### src/rtl/jk_reg_bank_if.sv
// Bus for jk_reg_bank: control, data inputs and registered bank state.
// JK_TOGGLE_CNT_EN adds the toggle_cnt output.
interface jk_reg_bank_if #(
  parameter int WIDTH = 8
);
  localparam int CW = ($clog2(WIDTH + 1) < 1) ? 1 : $clog2(WIDTH + 1);

  logic             en;
  logic [1:0]       mode;
  logic [WIDTH-1:0] j;
  logic [WIDTH-1:0] k;
  logic [WIDTH-1:0] d;
  logic [WIDTH-1:0] q;
  logic [WIDTH-1:0] qbar;
  logic             tc;
`ifdef JK_TOGGLE_CNT_EN
  logic [CW-1:0]    toggle_cnt;

  modport master (output en, mode, j, k, d, input q, qbar, tc, toggle_cnt);
  modport slave  (input en, mode, j, k, d, output q, qbar, tc, toggle_cnt);
`else
  modport master (output en, mode, j, k, d, input q, qbar, tc);
  modport slave  (input en, mode, j, k, d, output q, qbar, tc);
`endif
endinterface

### src/rtl/jk_reg_bank.sv
// WIDTH-bit bank of JK cells: per-bit JK, parallel load, up/down count with
// registered wrap flag. JK_TOGGLE_CNT_EN adds a per-edge changed-bit count.
module jk_reg_bank #(
  parameter int               WIDTH     = 8,
  parameter logic [WIDTH-1:0] RESET_VAL = '0
) (
  input  logic         clk,
  input  logic         rst,
  jk_reg_bank_if.slave bus
);
  localparam int CW = ($clog2(WIDTH + 1) < 1) ? 1 : $clog2(WIDTH + 1);

  typedef enum logic [1:0] {
    MODE_JK   = 2'b00,
    MODE_LOAD = 2'b01,
    MODE_UP   = 2'b10,
    MODE_DOWN = 2'b11
  } mode_e;

  logic [WIDTH-1:0] q_r;
  logic             tc_r;
  logic [WIDTH-1:0] next_q_s;
  logic             next_tc_s;
  logic [WIDTH-1:0] tog_up_s;
  logic [WIDTH-1:0] tog_dn_s;
  logic             carry_up_s;
  logic             borrow_dn_s;

  // Toggle chain: bit i flips when all lower bits are 1 (up) or 0 (down);
  // the final chain value is the wrap condition.
  always_comb begin
    carry_up_s  = 1'b1;
    borrow_dn_s = 1'b1;
    tog_up_s    = '0;
    tog_dn_s    = '0;
    for (int i = 0; i < WIDTH; i++) begin
      tog_up_s[i] = carry_up_s;
      tog_dn_s[i] = borrow_dn_s;
      carry_up_s  = carry_up_s & q_r[i];
      borrow_dn_s = borrow_dn_s & ~q_r[i];
    end
  end

  // Next-state selection; en=0 holds and clears the flag.
  always_comb begin
    next_q_s  = q_r;
    next_tc_s = 1'b0;
    if (bus.en) begin
      case (mode_e'(bus.mode))
        MODE_JK:   next_q_s = (bus.j & ~q_r) | (~bus.k & q_r);
        MODE_LOAD: next_q_s = bus.d;
        MODE_UP: begin
          next_q_s  = q_r ^ tog_up_s;
          next_tc_s = carry_up_s;
        end
        MODE_DOWN: begin
          next_q_s  = q_r ^ tog_dn_s;
          next_tc_s = borrow_dn_s;
        end
        default: begin
          next_q_s  = q_r;
          next_tc_s = 1'b0;
        end
      endcase
    end else begin
      next_q_s  = q_r;
      next_tc_s = 1'b0;
    end
  end

  // Bank state and wrap flag.
  always_ff @(posedge clk) begin
    if (rst) begin
      q_r  <= RESET_VAL;
      tc_r <= 1'b0;
    end else begin
      q_r  <= next_q_s;
      tc_r <= next_tc_s;
    end
  end

  assign bus.q    = q_r;
  assign bus.qbar = ~q_r;
  assign bus.tc   = tc_r;

`ifdef JK_TOGGLE_CNT_EN
  logic [CW-1:0] toggle_cnt_r;

  function automatic logic [CW-1:0] popcount(input logic [WIDTH-1:0] v);
    logic [CW-1:0] c;
    c = '0;
    for (int i = 0; i < WIDTH; i++) begin
      c = c + CW'(v[i]);
    end
    return c;
  endfunction

  // Number of bits that flip on this edge; hold and reset both give zero.
  always_ff @(posedge clk) begin
    if (rst) begin
      toggle_cnt_r <= '0;
    end else begin
      toggle_cnt_r <= popcount(q_r ^ next_q_s);
    end
  end

  assign bus.toggle_cnt = toggle_cnt_r;
`endif
endmodule
### src/flat_wrapper.sv
// flat-port wrapper written by rule: the top's interface ports become plain ports
module jk_reg_bank_flat 
#(
  parameter int               WIDTH     = 8,
  parameter logic [WIDTH-1:0] RESET_VAL = '0
)
  (clk, rst, bus_en, bus_mode, bus_j, bus_k, bus_d, bus_q, bus_qbar, bus_tc);
  jk_reg_bank_if #(.WIDTH(WIDTH)) bus_i ();
  input  logic clk;
  input  logic rst;
  input wire logic [$bits(bus_i.en)-1:0] bus_en;
  input wire logic [$bits(bus_i.mode)-1:0] bus_mode;
  input wire logic [$bits(bus_i.j)-1:0] bus_j;
  input wire logic [$bits(bus_i.k)-1:0] bus_k;
  input wire logic [$bits(bus_i.d)-1:0] bus_d;
  output wire logic [$bits(bus_i.q)-1:0] bus_q;
  output wire logic [$bits(bus_i.qbar)-1:0] bus_qbar;
  output wire logic [$bits(bus_i.tc)-1:0] bus_tc;
  assign bus_i.en = bus_en;
  assign bus_i.mode = bus_mode;
  assign bus_i.j = bus_j;
  assign bus_i.k = bus_k;
  assign bus_i.d = bus_d;
  assign bus_q = bus_i.q;
  assign bus_qbar = bus_i.qbar;
  assign bus_tc = bus_i.tc;
  jk_reg_bank #(.WIDTH(WIDTH), .RESET_VAL(RESET_VAL)) u_core (.clk(clk), .rst(rst), .bus(bus_i));
endmodule
### config.mk
export PLATFORM = ihp-sg13g2
export DESIGN_NAME = jk_reg_bank_flat
export DESIGN_NICKNAME = d
export VERILOG_FILES = /design/src/rtl/jk_reg_bank_if.sv /design/src/rtl/jk_reg_bank.sv /design/src/flat_wrapper.sv
export SDC_FILE = /design/constraint.sdc
export NUM_CORES = 1
export LEC_CHECK = 0
export BUFFER_PORTS_ARGS = -buffer_cell sg13g2_buf_2
export CAP_MARGIN = 20
export CORE_UTILIZATION = 30
export CTS_BUF_LIST = sg13g2_buf_4 sg13g2_buf_8
export CTS_CLUSTER_DIAMETER = 100
export DETAILED_ROUTE_END_ITERATION = 8
export GPL_TIMING_DRIVEN = 0
export PLACE_DENSITY = 0.53
export SLEW_MARGIN = 20
export SYNTH_ARGS = -nofsm -noshare
export SYNTH_HDL_FRONTEND = slang
export SYNTH_SLANG_ARGS = --single-unit
### constraint.sdc
create_clock -name clk -period 1 [get_ports clk]
set_clock_uncertainty 0.1 [all_clocks]
set_input_delay 0.15 -clock clk [delete_from_list [all_inputs] [get_ports clk]]
set_output_delay 0.15 -clock clk [all_outputs]
set_load 0.1 [all_outputs]
After elaboration in Yosys (flattened, before gate mapping)
Index checks and enable logic that the tools add are counted.

Reduce and logical (&&, ||, !) cells: 2. Bitwise logic cells: 30. Equality and inequality tests: 3. Muxes and demuxes: 2.

Operators by type and width (count): case mux 8 bit (4 select lines) (1); bitwise AND 8 bit (2); NOT 8 bit (2); XOR 8 bit (2); bitwise AND 1 bit (14); NOT 1 bit (9); bitwise OR 8 bit (1); equality test 2 bit (second input constant) (2); equality test 2 x 1 -> 1 bit (second input constant) (1); zero test 2 bit (1); case mux 1 bit (2 select lines) (1); OR reduction 2 bit (1).

Word-level logic and storage cells: 39. Flip-flop bits (word level): 9. Input bits: 29. Output and inout bits: 17.

Longest topological paths before layout
Gate-level depths: netlist of the first run.

Word-level depth: 9. Gate-level depth with buffers: 7. Mapped depth without buffers: 5.

Worst setup path before layout of the first run
No wires, ideal clock.

Path type: register -> register. From: reg u_core.q_r[4], in the netlist u_core.bus.q[4]. To: reg u_core.q_r[6], in the netlist u_core.bus.q[6]. Arrival time: 1511 ps. Required time: 781 ps. Period minus slack after synthesis: 1730 ps. Stages on the path, launching flop included: 6. Setup slack: -730 ps. Library setup time: 119 ps. Buffers on the path: 0. Cells stage by stage: dfrbpq_1 -> inv_1 -> nor4_1 -> nor2b_1 -> xnor2_1 -> a21o_1.

Longest elaborated chain between the ends: 5. Elaborated cells between the ends (all ways): 8. Those cells by class: mux: 1; bitwise: 7.

Ends and longest elaborated chain: start: declaration (RTL line jk_reg_bank.sv:20) `logic [WIDTH-1:0] q_r;`; start signal: assignment (RTL line jk_reg_bank.sv:77) `q_r <= next_q_s;`; NOT 1 bit (RTL line jk_reg_bank.sv:40) `borrow_dn_s = borrow_dn_s & ~q_r[i];`; bitwise AND 1 bit (2 in series) (RTL line jk_reg_bank.sv:40); XOR 8 bit (RTL line jk_reg_bank.sv:57) `next_q_s = q_r ^ tog_dn_s;`; case mux 8 bit (4 select lines) (*) (RTL line jk_reg_bank.sv:49) `case (mode_e'(bus.mode))`.

Every way passes the cells marked *; elsewhere a longest branch is shown, timed or not. A chain may end at the register's enable or synchronous reset.

Worst setup path in the final report of the first run
From: reg u_core.q_r[2], in the netlist u_core.bus.q[2]. To: reg u_core.q_r[5], in the netlist u_core.bus.q[5].

Longest elaborated chain between the ends: 6. Elaborated cells between the ends (all ways): 10. Those cells by class: mux: 1; bitwise: 9.

Ends and longest elaborated chain (RTL line): NOT 1 bit (jk_reg_bank.sv:40); bitwise AND 1 bit (3 in series) (jk_reg_bank.sv:40); XOR 8 bit (jk_reg_bank.sv:57); case mux 8 bit (4 select lines) (*) (jk_reg_bank.sv:49).

Marks and branches as above.

==> impl_metrics.tcl, run 1 <==
set metrics [dict create \
    grt_max_degree 9 \
    crit_arrival_ns 1.17 \
    synth_cells 120 \
    avgRoutedWirePerCell_um 24.0 \
    slew_headroom 0.912 \
    synth.avg_cell_area_um2 12.5 \
    nNetsFinal 227 \
    clockRootBuffer "buf_4" \
    clk_pin_slew_ns 0.04 \
    worst_setup_path_start_kind "flip-flop" \
    fp.dieW_um 106 \
    cpMaxStageDelayCell "dfrbpq_2" \
    initial_core_util 0.315 \
    wl_mm 4.72 \
    cp.required_ns 0.95 \
    cp.depth 8 \
    crit_buf_inv 3 \
    area_growth_pct 58.9 \
    critPathCaptureType "flip-flop" \
    core_area_mm2 0.00477 \
    synth_top_area_cell "dfrbpq_1" \
    cp_max_fo 3 \
    grt_setup_unrepaired "true" \
    maxCapViolCount 0 \
    max_freq_mhz 822 \
    violations "setup timing" \
    post-route-util 0.501 \
    min_path_cells 2 \
    hold_ws_ns 0.0200 \
    ios 46 \
    yosys.cell_types.count 26 \
    grt_pass1_wl_mm 7.06 \
    cts_buffer_depth 2 \
    overflow 0 \
    taps 0 \
    hold_viol_final 0 \
    grt_antenna_before_repair 0 \
    dp_cells 178 \
    fanout_violations 0 \
    ys.flop_type "dfrbpq_1" \
    reg2reg_slack_ns -0.22 \
    vias 1056 \
    avgViaCountPerCell 5.36 \
    synth_most_common_cell "nor2_1" \
    synth.area.top_cells "dfrbpq_1 29%, a21oi_1 6.6%, o21ai_1 6.0%" \
    drcViolationCount 0 \
    peakVddDrop_uv 5020 \
    crit_type "reg -> reg" \
    yosys.area.top_type_share 0.294 \
    die_area_mm2 0.0112 \
    dr.pass1.iters 4 \
    drive_gt1_frac 0.421 \
    min_period_ns 1.22 \
    yosys_register_bits 9 \
    fill_cells 302 \
    cts_buffers 3 \
    htreeDepth 1 \
    slowest_delay_ns 0.20 \
    syn_area_mm2 0.00150 \
    drtIter0Drc 105 \
    path_delay_family "buffers and inverters" \
    fin_cells 197 \
    die_h_um 106 \
    drv_slew 0 \
    cts.sinks 9 \
    setup_viol 8 \
    setup_tns_ns -1.06 \
    p_leak_nw 163 \
    outcome "finished, violations left" \
    portBuffers 44 \
    ys_seq_area_frac 0.294 \
    clk_latency_ns 0.17 \
    worst_slack_ns -0.217 \
    antenna_cells 0 \
    power.density_mw_per_mm2 523 \
    cts_tree "built" \
    grt_pass1_vias 1042 \
    dp_hpwl_mm 3.58 \
    period_share 1.22 \
    gp_congestion 0.477 \
    r2r_cells 8 \
    path_cells "buf_8, nand4_1, buf_2, or2_1, buf_1, mux2_1, xnor2_1, a21o_1" \
    hold_class "in -> reg" \
    rows 18 \
    yosys_warnings 1 \
    synth_common_cells "12 x nor2_1, 11 x a21oi_1, 10 x o21ai_1" \
    grtUsageTotal 0.0589 \
    worstMarginPinSlew_ns 0.221 \
    detail-route-antenna-nets 0 \
]
[worst reg2reg max path, delay by kind of cell (launching register included)]
kind | cells | stage delay (ns)
buffers and inverters | 3 | 0.27
and+or+nand+nor | 2 | 0.21
DFF | 1 | 0.20
muxes | 1 | 0.13
AOI/OAI and AO/OA | 1 | 0.12
xor gates and xnor gates | 1 | 0.09
[routing by layer]
metal | global-route usage | part of all wire | wire length [um] | vias up
Metal5 | 0 | 0 | 0 | -
Metal4 | 0 | 0.039 | 184 | 0
Metal3 | 0.0921 | 0.40 | 1890 | 35
Metal2 | 0.151 | 0.56 | 2650 | 459
Metal1 | - | - | - | 562
[report_power, final]
part	switching [mW]	internal, mW	total, mW
clock	0.0956	0.113	0.209
combinational	0.304	0.190	0.494
sequential	0.0219	0.523	0.545
total	0.421	0.827	1.25
[registers in the layout, summed over array words and instances, names as in the netlist]
signal         flops
u_core.bus.q       8
u_core.bus.tc      1
[per-stage QoR]
stage | power [mW] | area [um2] | setup slack, ns
after CTS | 1.22 | 2270 | -0.191
after global routing | 1.31 | 2390 | -0.263
after floorplan | 0.859 | 1590 | -0.252
after detailed placement | 0.973 | 2040 | -0.377
after global placement | 0.962 | 1990 | -0.200
final | 1.25 | 2390 | -0.217
[repair_timing]
| action | CTS | global route |
|---|---|---|
| pin swaps | 5 | 11 |
| endpoints found under the setup margin | 11 | 17 |
| setup buffers | 12 | 5 |
| hold buffers | 0 | 0 |
| resized for setup | 20 | 17 |
[cells in the final DEF (no fill, tap or decap), types with 3 or more instances in the layout]
cell type / instances
tiehi: 9
mux2_1: 3
nand2_1: 8
buf_1: 11
buf_2: 44
nand2b_1: 7
nor2b_1: 3
nor2b_2: 4
buf_4: 11
a22oi_1: 7
xnor2_1: 5
nand4_1: 4
dfrbpq_2: 7
buf_8: 8
inv_4: 3
a21o_1: 6
o21ai_1: 10
nor2_1: 10
nor3_1: 3
a21oi_1: 11
and2_1: 4
inv_1: 5
[final timing paths]
path,from,endpoint
setup / recovery,u_core.bus.q[2]$_SDFFE_PP0P_,u_core.bus.q[5]$_SDFFE_PP0P_
hold / removal,rst,u_core.bus.q[2]$_SDFFE_PP0P_
setup reg to reg,u_core.bus.q[2]$_SDFFE_PP0P_,u_core.bus.q[5]$_SDFFE_PP0P_
hold reg to reg,u_core.bus.q[6]$_SDFFE_PP0P_,u_core.bus.q[6]$_SDFFE_PP0P_
[area by class of cell]
cell class / count / area (um2) / share of cell area
Clock buffer: 3 / 43.5 / 0.0182
Clock inverter: 1 / 5.44 / 0.00228
Timing Repair Buffer: 66 / 720 / 0.302
Tie cell: 9 / 65.3 / 0.0274
Inverter: 9 / 68.9 / 0.0289
Sequential cell: 9 / 454 / 0.190
Multi-Input combinational cell: 95 / 967 / 0.405
Buffer: 5 / 63.5 / 0.0266
[cells by family (layout without fill, tap and decap cells)]
logic type | Yosys count | count (layout) | share of synthesized area
buf+inv | 15 | 84 | 0.0797
compound gates | 35 | 35 | 0.238
other cells | 1 | 9 | 0.00483
mux | 3 | 3 | 0.0362
xor+xnor | 5 | 5 | 0.0483
simple gates | 52 | 52 | 0.300
flops | 9 | 9 | 0.294
No activity file was read; power rests on OpenSTA's default activity.
==> inputs of run 2 (changes only) <==
Settings changed: SETUP_SLACK_MARGIN set to 0.1.
==> impl_metrics.tcl, run 2 (synthesis gave the netlist of run 1 again) <==
set metrics [dict create \
    cts_tree "built" \
    drive_gt1_frac 0.435 \
    rows 18 \
    grt_pass1_wl_mm 6.93 \
    placed_area_mm2 0.00204 \
    ff_latch_area_um2 455 \
    avgViaCountPerCell 5.30 \
    r2r_cells 9 \
    fanout_violations 0 \
    path_cells "buf_2, buf_8, nor2b_2, buf_1, buf_1, a22oi_1, nor3_1, a21oi_1, a21oi_1" \
    path_delay_family "buffers and inverters" \
    metal2Wirelength_mm 2.56 \
    cts_buffer_depth 2 \
    p_leak_nw 154 \
    peakVddDrop_uv 7310 \
    dr_wl_metal3_mm 2.07 \
    worst_setup_path_start_kind "flip-flop" \
    drv_slew 0 \
    stdcell_area_mm2 0.00273 \
    crit_buf_inv 4 \
    die_area_mm2 0.0112 \
    htreeDepth 1 \
    min_path_cells 4 \
    slew_headroom 0.866 \
    cts.sinks 9 \
    fill_cells 270 \
    critPathCaptureType "flip-flop" \
    clockRootBuffer "buf_4" \
    worstMarginPinSlew_ns 0.337 \
    final_common_cell "buf_2" \
    multiInputGateArea_um2 969 \
    detail-route-antenna-nets 0 \
    area_growth_pct 81.6 \
    avgRoutedWirePerCell_um 24.2 \
    p_clk_frac 0.156 \
    violations "setup timing" \
    worst_slack_ns -0.200 \
    initial_core_util 0.315 \
    post-route-util 0.572 \
    grtUsageTotal 0.0581 \
    antenna_cells 0 \
    fp.dieW_um 106 \
    cts_buffers 3 \
    min_period_ns 1.20 \
    p_int_mw 0.904 \
    wl_mm 4.83 \
    slowest_delay_ns 0.20 \
    core_area_mm2 0.00477 \
    fin_cells 200 \
    maxCapViolCount 0 \
    crit_arrival_ns 1.15 \
    grt_setup_unrepaired "true" \
    nNetsFinal 230 \
    clk_pin_slew_ns 0.04 \
    drcViolationCount 0 \
    dr.pass1.iters 4 \
    seqPwrFrac 0.408 \
    layout_common_cells "31 x buf_2, 14 x buf_8, 13 x buf_4, 13 x buf_1, 11 x nor2_1" \
    hold_viol_final 0 \
    portBuffers 44 \
    gp_congestion 0.513 \
    metal4_length_um 206 \
    clk_latency_ns 0.17 \
    cp.depth 9 \
    vias 1059 \
    outcome "finished, violations left" \
    grt_pass1_vias 1045 \
    cpMaxStageDelayCell "dfrbpq_2" \
    ios 46 \
    cp_max_fo 4 \
    netSwitchingFraction 0.327 \
    crit_type "reg -> reg" \
    overflow 0 \
    largest_register_ffs 8 \
    dp_hpwl_mm 3.45 \
    hold_class "in -> reg" \
    grt_max_degree 9 \
    switching_power_mw 0.439 \
    taps 0 \
    grt_antenna_before_repair 0 \
    max_freq_mhz 833 \
    drtIter0Drc 82 \
    pwr-share-comb 0.437 \
    hold_ws_ns 0.132 \
    cp.required_ns 0.95 \
    setup_viol 9 \
    dp_cells 178 \
    die_h_um 106 \
    power.density_mw_per_mm2 492 \
    period_share 1.20 \
]
==> run 2: cell types whose count changed in the layout (fill, tap and decap cells not counted), sizes merged <==
cell and delta:
buf +2, dlygate4sd3 +1
==> run 2: stage by stage <==
stage / power, mW / setup WS, ns / TNS [ns]
floorplan: 0.861 / -0.252 / -1.29
global placement: 0.964 / -0.205 / -1.43
detailed placement: 0.974 / -0.416 / -3.03
CTS: 1.27 / -0.181 / -0.787
global route: 1.41 / -0.300 / -1.89
finish: 1.34 / -0.200 / -1.14
==> run 2: timing repair <==
action / 4_1_cts / 5_1_grt
setup endpoints to repair: 21 / 22
resized for setup: 40 / 27
endpoints found under the hold margin: 0 / 1
hold buffers: 0 / 1
setup buffers: 10 / 7
pin swaps: 5 / 11
==> run 2: cell type report <==
class | instances | share of cell area
plain buffers | 6 | 0.0392
clock buffers | 3 | 0.0160
clock inverters | 1 | 0.00199
inverters | 9 | 0.0352
multi-input cells | 95 | 0.355
flip-flops and latches | 9 | 0.167
tie cells | 9 | 0.0239
repair buffers | 68 | 0.362
==> run 2: tightest hold or removal path, stage by stage <==
cell	delay, ns
buf_2	0.05
o21ai_1	0.06
a22oi_1	0.07
nor2_1	0.04
==> run 2: per-layer routing <==
| metal | part of all wire | GRT usage | up-vias |
|---|---|---|---|
| Metal1 | - | - | 573 |
| Metal2 | 0.53 | 0.141 | 461 |
| Metal3 | 0.43 | 0.0950 | 25 |
| Metal4 | 0.043 | 0.00220 | 0 |
| Metal5 | 0 | 0 | - |
==> run 2: path summary, 6_finish.rpt <==
check	startpoint	endpoint	slack [ns]
worst max-delay path	u_core.bus.q[0]$_SDFFE_PP0P_	u_core.bus.q[3]$_SDFFE_PP0P_	-0.20
worst min-delay path	bus_k[0]	u_core.bus.q[0]$_SDFFE_PP0P_	0.13
worst max register to register	u_core.bus.q[0]$_SDFFE_PP0P_	u_core.bus.q[3]$_SDFFE_PP0P_	-0.20
worst min register to register	u_core.bus.q[2]$_SDFFE_PP0P_	u_core.bus.q[2]$_SDFFE_PP0P_	0.27
==> run 2: power by group through the flow <==
| stage | sequential, mW | clock (mW) | combinational (mW) |
|---|---|---|---|
| 2_1_floorplan | 0.639 | 0 | 0.222 |
| 6_report | 0.548 | 0.209 | 0.587 |
| 3_5_place_dp | 0.560 | 0 | 0.414 |
| 3_3_place_gp | 0.563 | 0 | 0.401 |
| 4_1_cts | 0.546 | 0.218 | 0.505 |
| 5_1_grt | 0.550 | 0.240 | 0.617 |
==> inputs of run 3 (changes only) <==
Settings changed: CORE_AREA set to 25 25 88 91, CORE_UTILIZATION 30 to unset, DIE_AREA set to 0 0 113 116, PLACE_DENSITY 0.53 to 0.66, SETUP_SLACK_MARGIN 0.1 to 0.02.
==> impl_metrics.tcl, run 3 (synthesis gave the netlist of run 1 again) <==
set metrics [dict create \
    crit_arrival_ns 1.11 \
    portBuffers 44 \
    initial_core_util 0.375 \
    avgViaCountPerCell 5.37 \
    p_leak_nw 114 \
    cts_tree "built" \
    drv_slew 0 \
    avgRoutedWirePerCell_um 24.9 \
    outcome "finished, violations left" \
    grt_antenna_before_repair 0 \
    max_freq_mhz 861 \
    antenna_cells 0 \
    maxCapViolCount 0 \
    grt_setup_unrepaired "true" \
    min_period_ns 1.16 \
    clk_latency_ns 0.17 \
    fill_cells 248 \
    ios 46 \
    cts_buffers 3 \
    crit_type "reg -> reg" \
    grt_pass1_wl_mm 7.05 \
    die_area_mm2 0.0131 \
    dp_hpwl_mm 3.84 \
    grt_max_degree 9 \
    cts_buffer_depth 2 \
    cp_max_fo 3 \
    worst_setup_path_start_kind "flip-flop" \
    cts_hold_buf 0 \
    layout_common_cells "43 x buf_2, 11 x buf_1, 11 x buf_8, 11 x a21oi_1, 10 x o21ai_1" \
    grtUsageTotal 0.0490 \
    largest_register_ffs 8 \
    overflow 0 \
    hold_ws_ns 0.0183 \
    die_h_um 116 \
    period_share 1.16 \
    critPathCaptureType "flip-flop" \
    slew_headroom 0.912 \
    fin_cells 194 \
    clockRootBuffer "buf_4" \
    cp.required_ns 0.95 \
    gp_congestion 0.521 \
    ff_latch_area_um2 455 \
    dr.pass1.iters 4 \
    wl_mm 4.84 \
    cts.sinks 9 \
    detail-route-antenna-nets 0 \
    clk_pin_slew_ns 0.05 \
    drcViolationCount 0 \
    post-place-ws_ns -0.435 \
    taps 0 \
    final_common_cell "buf_2" \
    htreeDepth 1 \
    grt_pass1_vias 984 \
    worst_slack_ns -0.162 \
    hold_viol_final 0 \
    violations "setup timing" \
    worstMarginPinSlew_ns 0.220 \
    area_growth_pct 61.1 \
    peakVddDrop_uv 3020 \
    fp.dieW_um 113 \
    vias 1041 \
    power.density_mw_per_mm2 523 \
    drtIter0Drc 64 \
    hold_class "in -> reg" \
    drive_gt1_frac 0.428 \
    core_area_mm2 0.00401 \
    nNetsFinal 224 \
    dp_cells 178 \
    setup_viol 8 \
    fanout_violations 0 \
    rows 17 \
    multiInputGateArea_um2 978 \
]
[run 3: changes by cell type in the layout (fill, tap and decap cells not counted), sizes merged]
cell         delta
buf             -5
dlygate4sd3     -1
[run 3: critical path, cell delays in order (launching register included)]
cell and delay (ns):
dfrbpq_2 0.21, buf_8 0.07, nand4_1 0.15, or2_1 0.17, o21ai_1 0.11, xnor2_1 0.11
a21o_1 0.12
[run 3: path summary, 6_finish.rpt]
check | depth (start not counted) | to | start | slack [ns]
worst min register to register | 2 | u_core.bus.tc$_SDFF_PP0_ | u_core.bus.q[7]$_SDFFE_PP0P_ | 0.32
worst max-delay path | 6 | u_core.bus.q[7]$_SDFFE_PP0P_ | u_core.bus.q[2]$_SDFFE_PP0P_ | -0.16
worst max register to register | 6 | u_core.bus.q[7]$_SDFFE_PP0P_ | u_core.bus.q[2]$_SDFFE_PP0P_ | -0.16
worst min-delay path | 2 | u_core.bus.q[2]$_SDFFE_PP0P_ | rst | 0.02
[run 3: routing by layer]
layer,GRT usage,routed length [um],up-vias
Metal1,-,-,561
Metal2,0.137,2790,453
Metal3,0.0663,1910,27
Metal4,0,135,0
Metal5,0,0,-
[run 3: layout make-up]
cell class | instances | share of cell area
multi-input cells | 95 | 0.404
inverters | 9 | 0.0285
clock buffers | 3 | 0.0180
flip-flops and latches | 9 | 0.188
clock inverters | 1 | 0.00225
plain buffers | 6 | 0.0300
tie cells | 9 | 0.0270
repair buffers | 62 | 0.302
[run 3: report_power, final]
| part | internal (mW) | switching (mW) |
|---|---|---|
| Sequential | 0.524 | 0.0226 |
| Combinational | 0.206 | 0.308 |
| Clock | 0.113 | 0.0934 |
[run 3: stage by stage]
stage | total power, mW | instance area (um2) | util | TNS [ns]
4_1_cts | 1.23 | 2270 | 0.566 | -0.795
3_5_place_dp | 0.975 | 2040 | 0.508 | -3.04
3_3_place_gp | 0.960 | 1990 | 0.497 | -0.955
5_1_grt | 1.33 | 2420 | 0.604 | -1.44
6_report | 1.27 | 2420 | 0.604 | -0.958
2_1_floorplan | 0.860 | 1590 | - | -1.29
[run 3: what timing repair did]
action / in CTS / in global routing
setup buffers: 10 / 4
setup endpoints to repair: 11 / 17
pin swaps: 6 / 7
resized for setup: 23 / 19
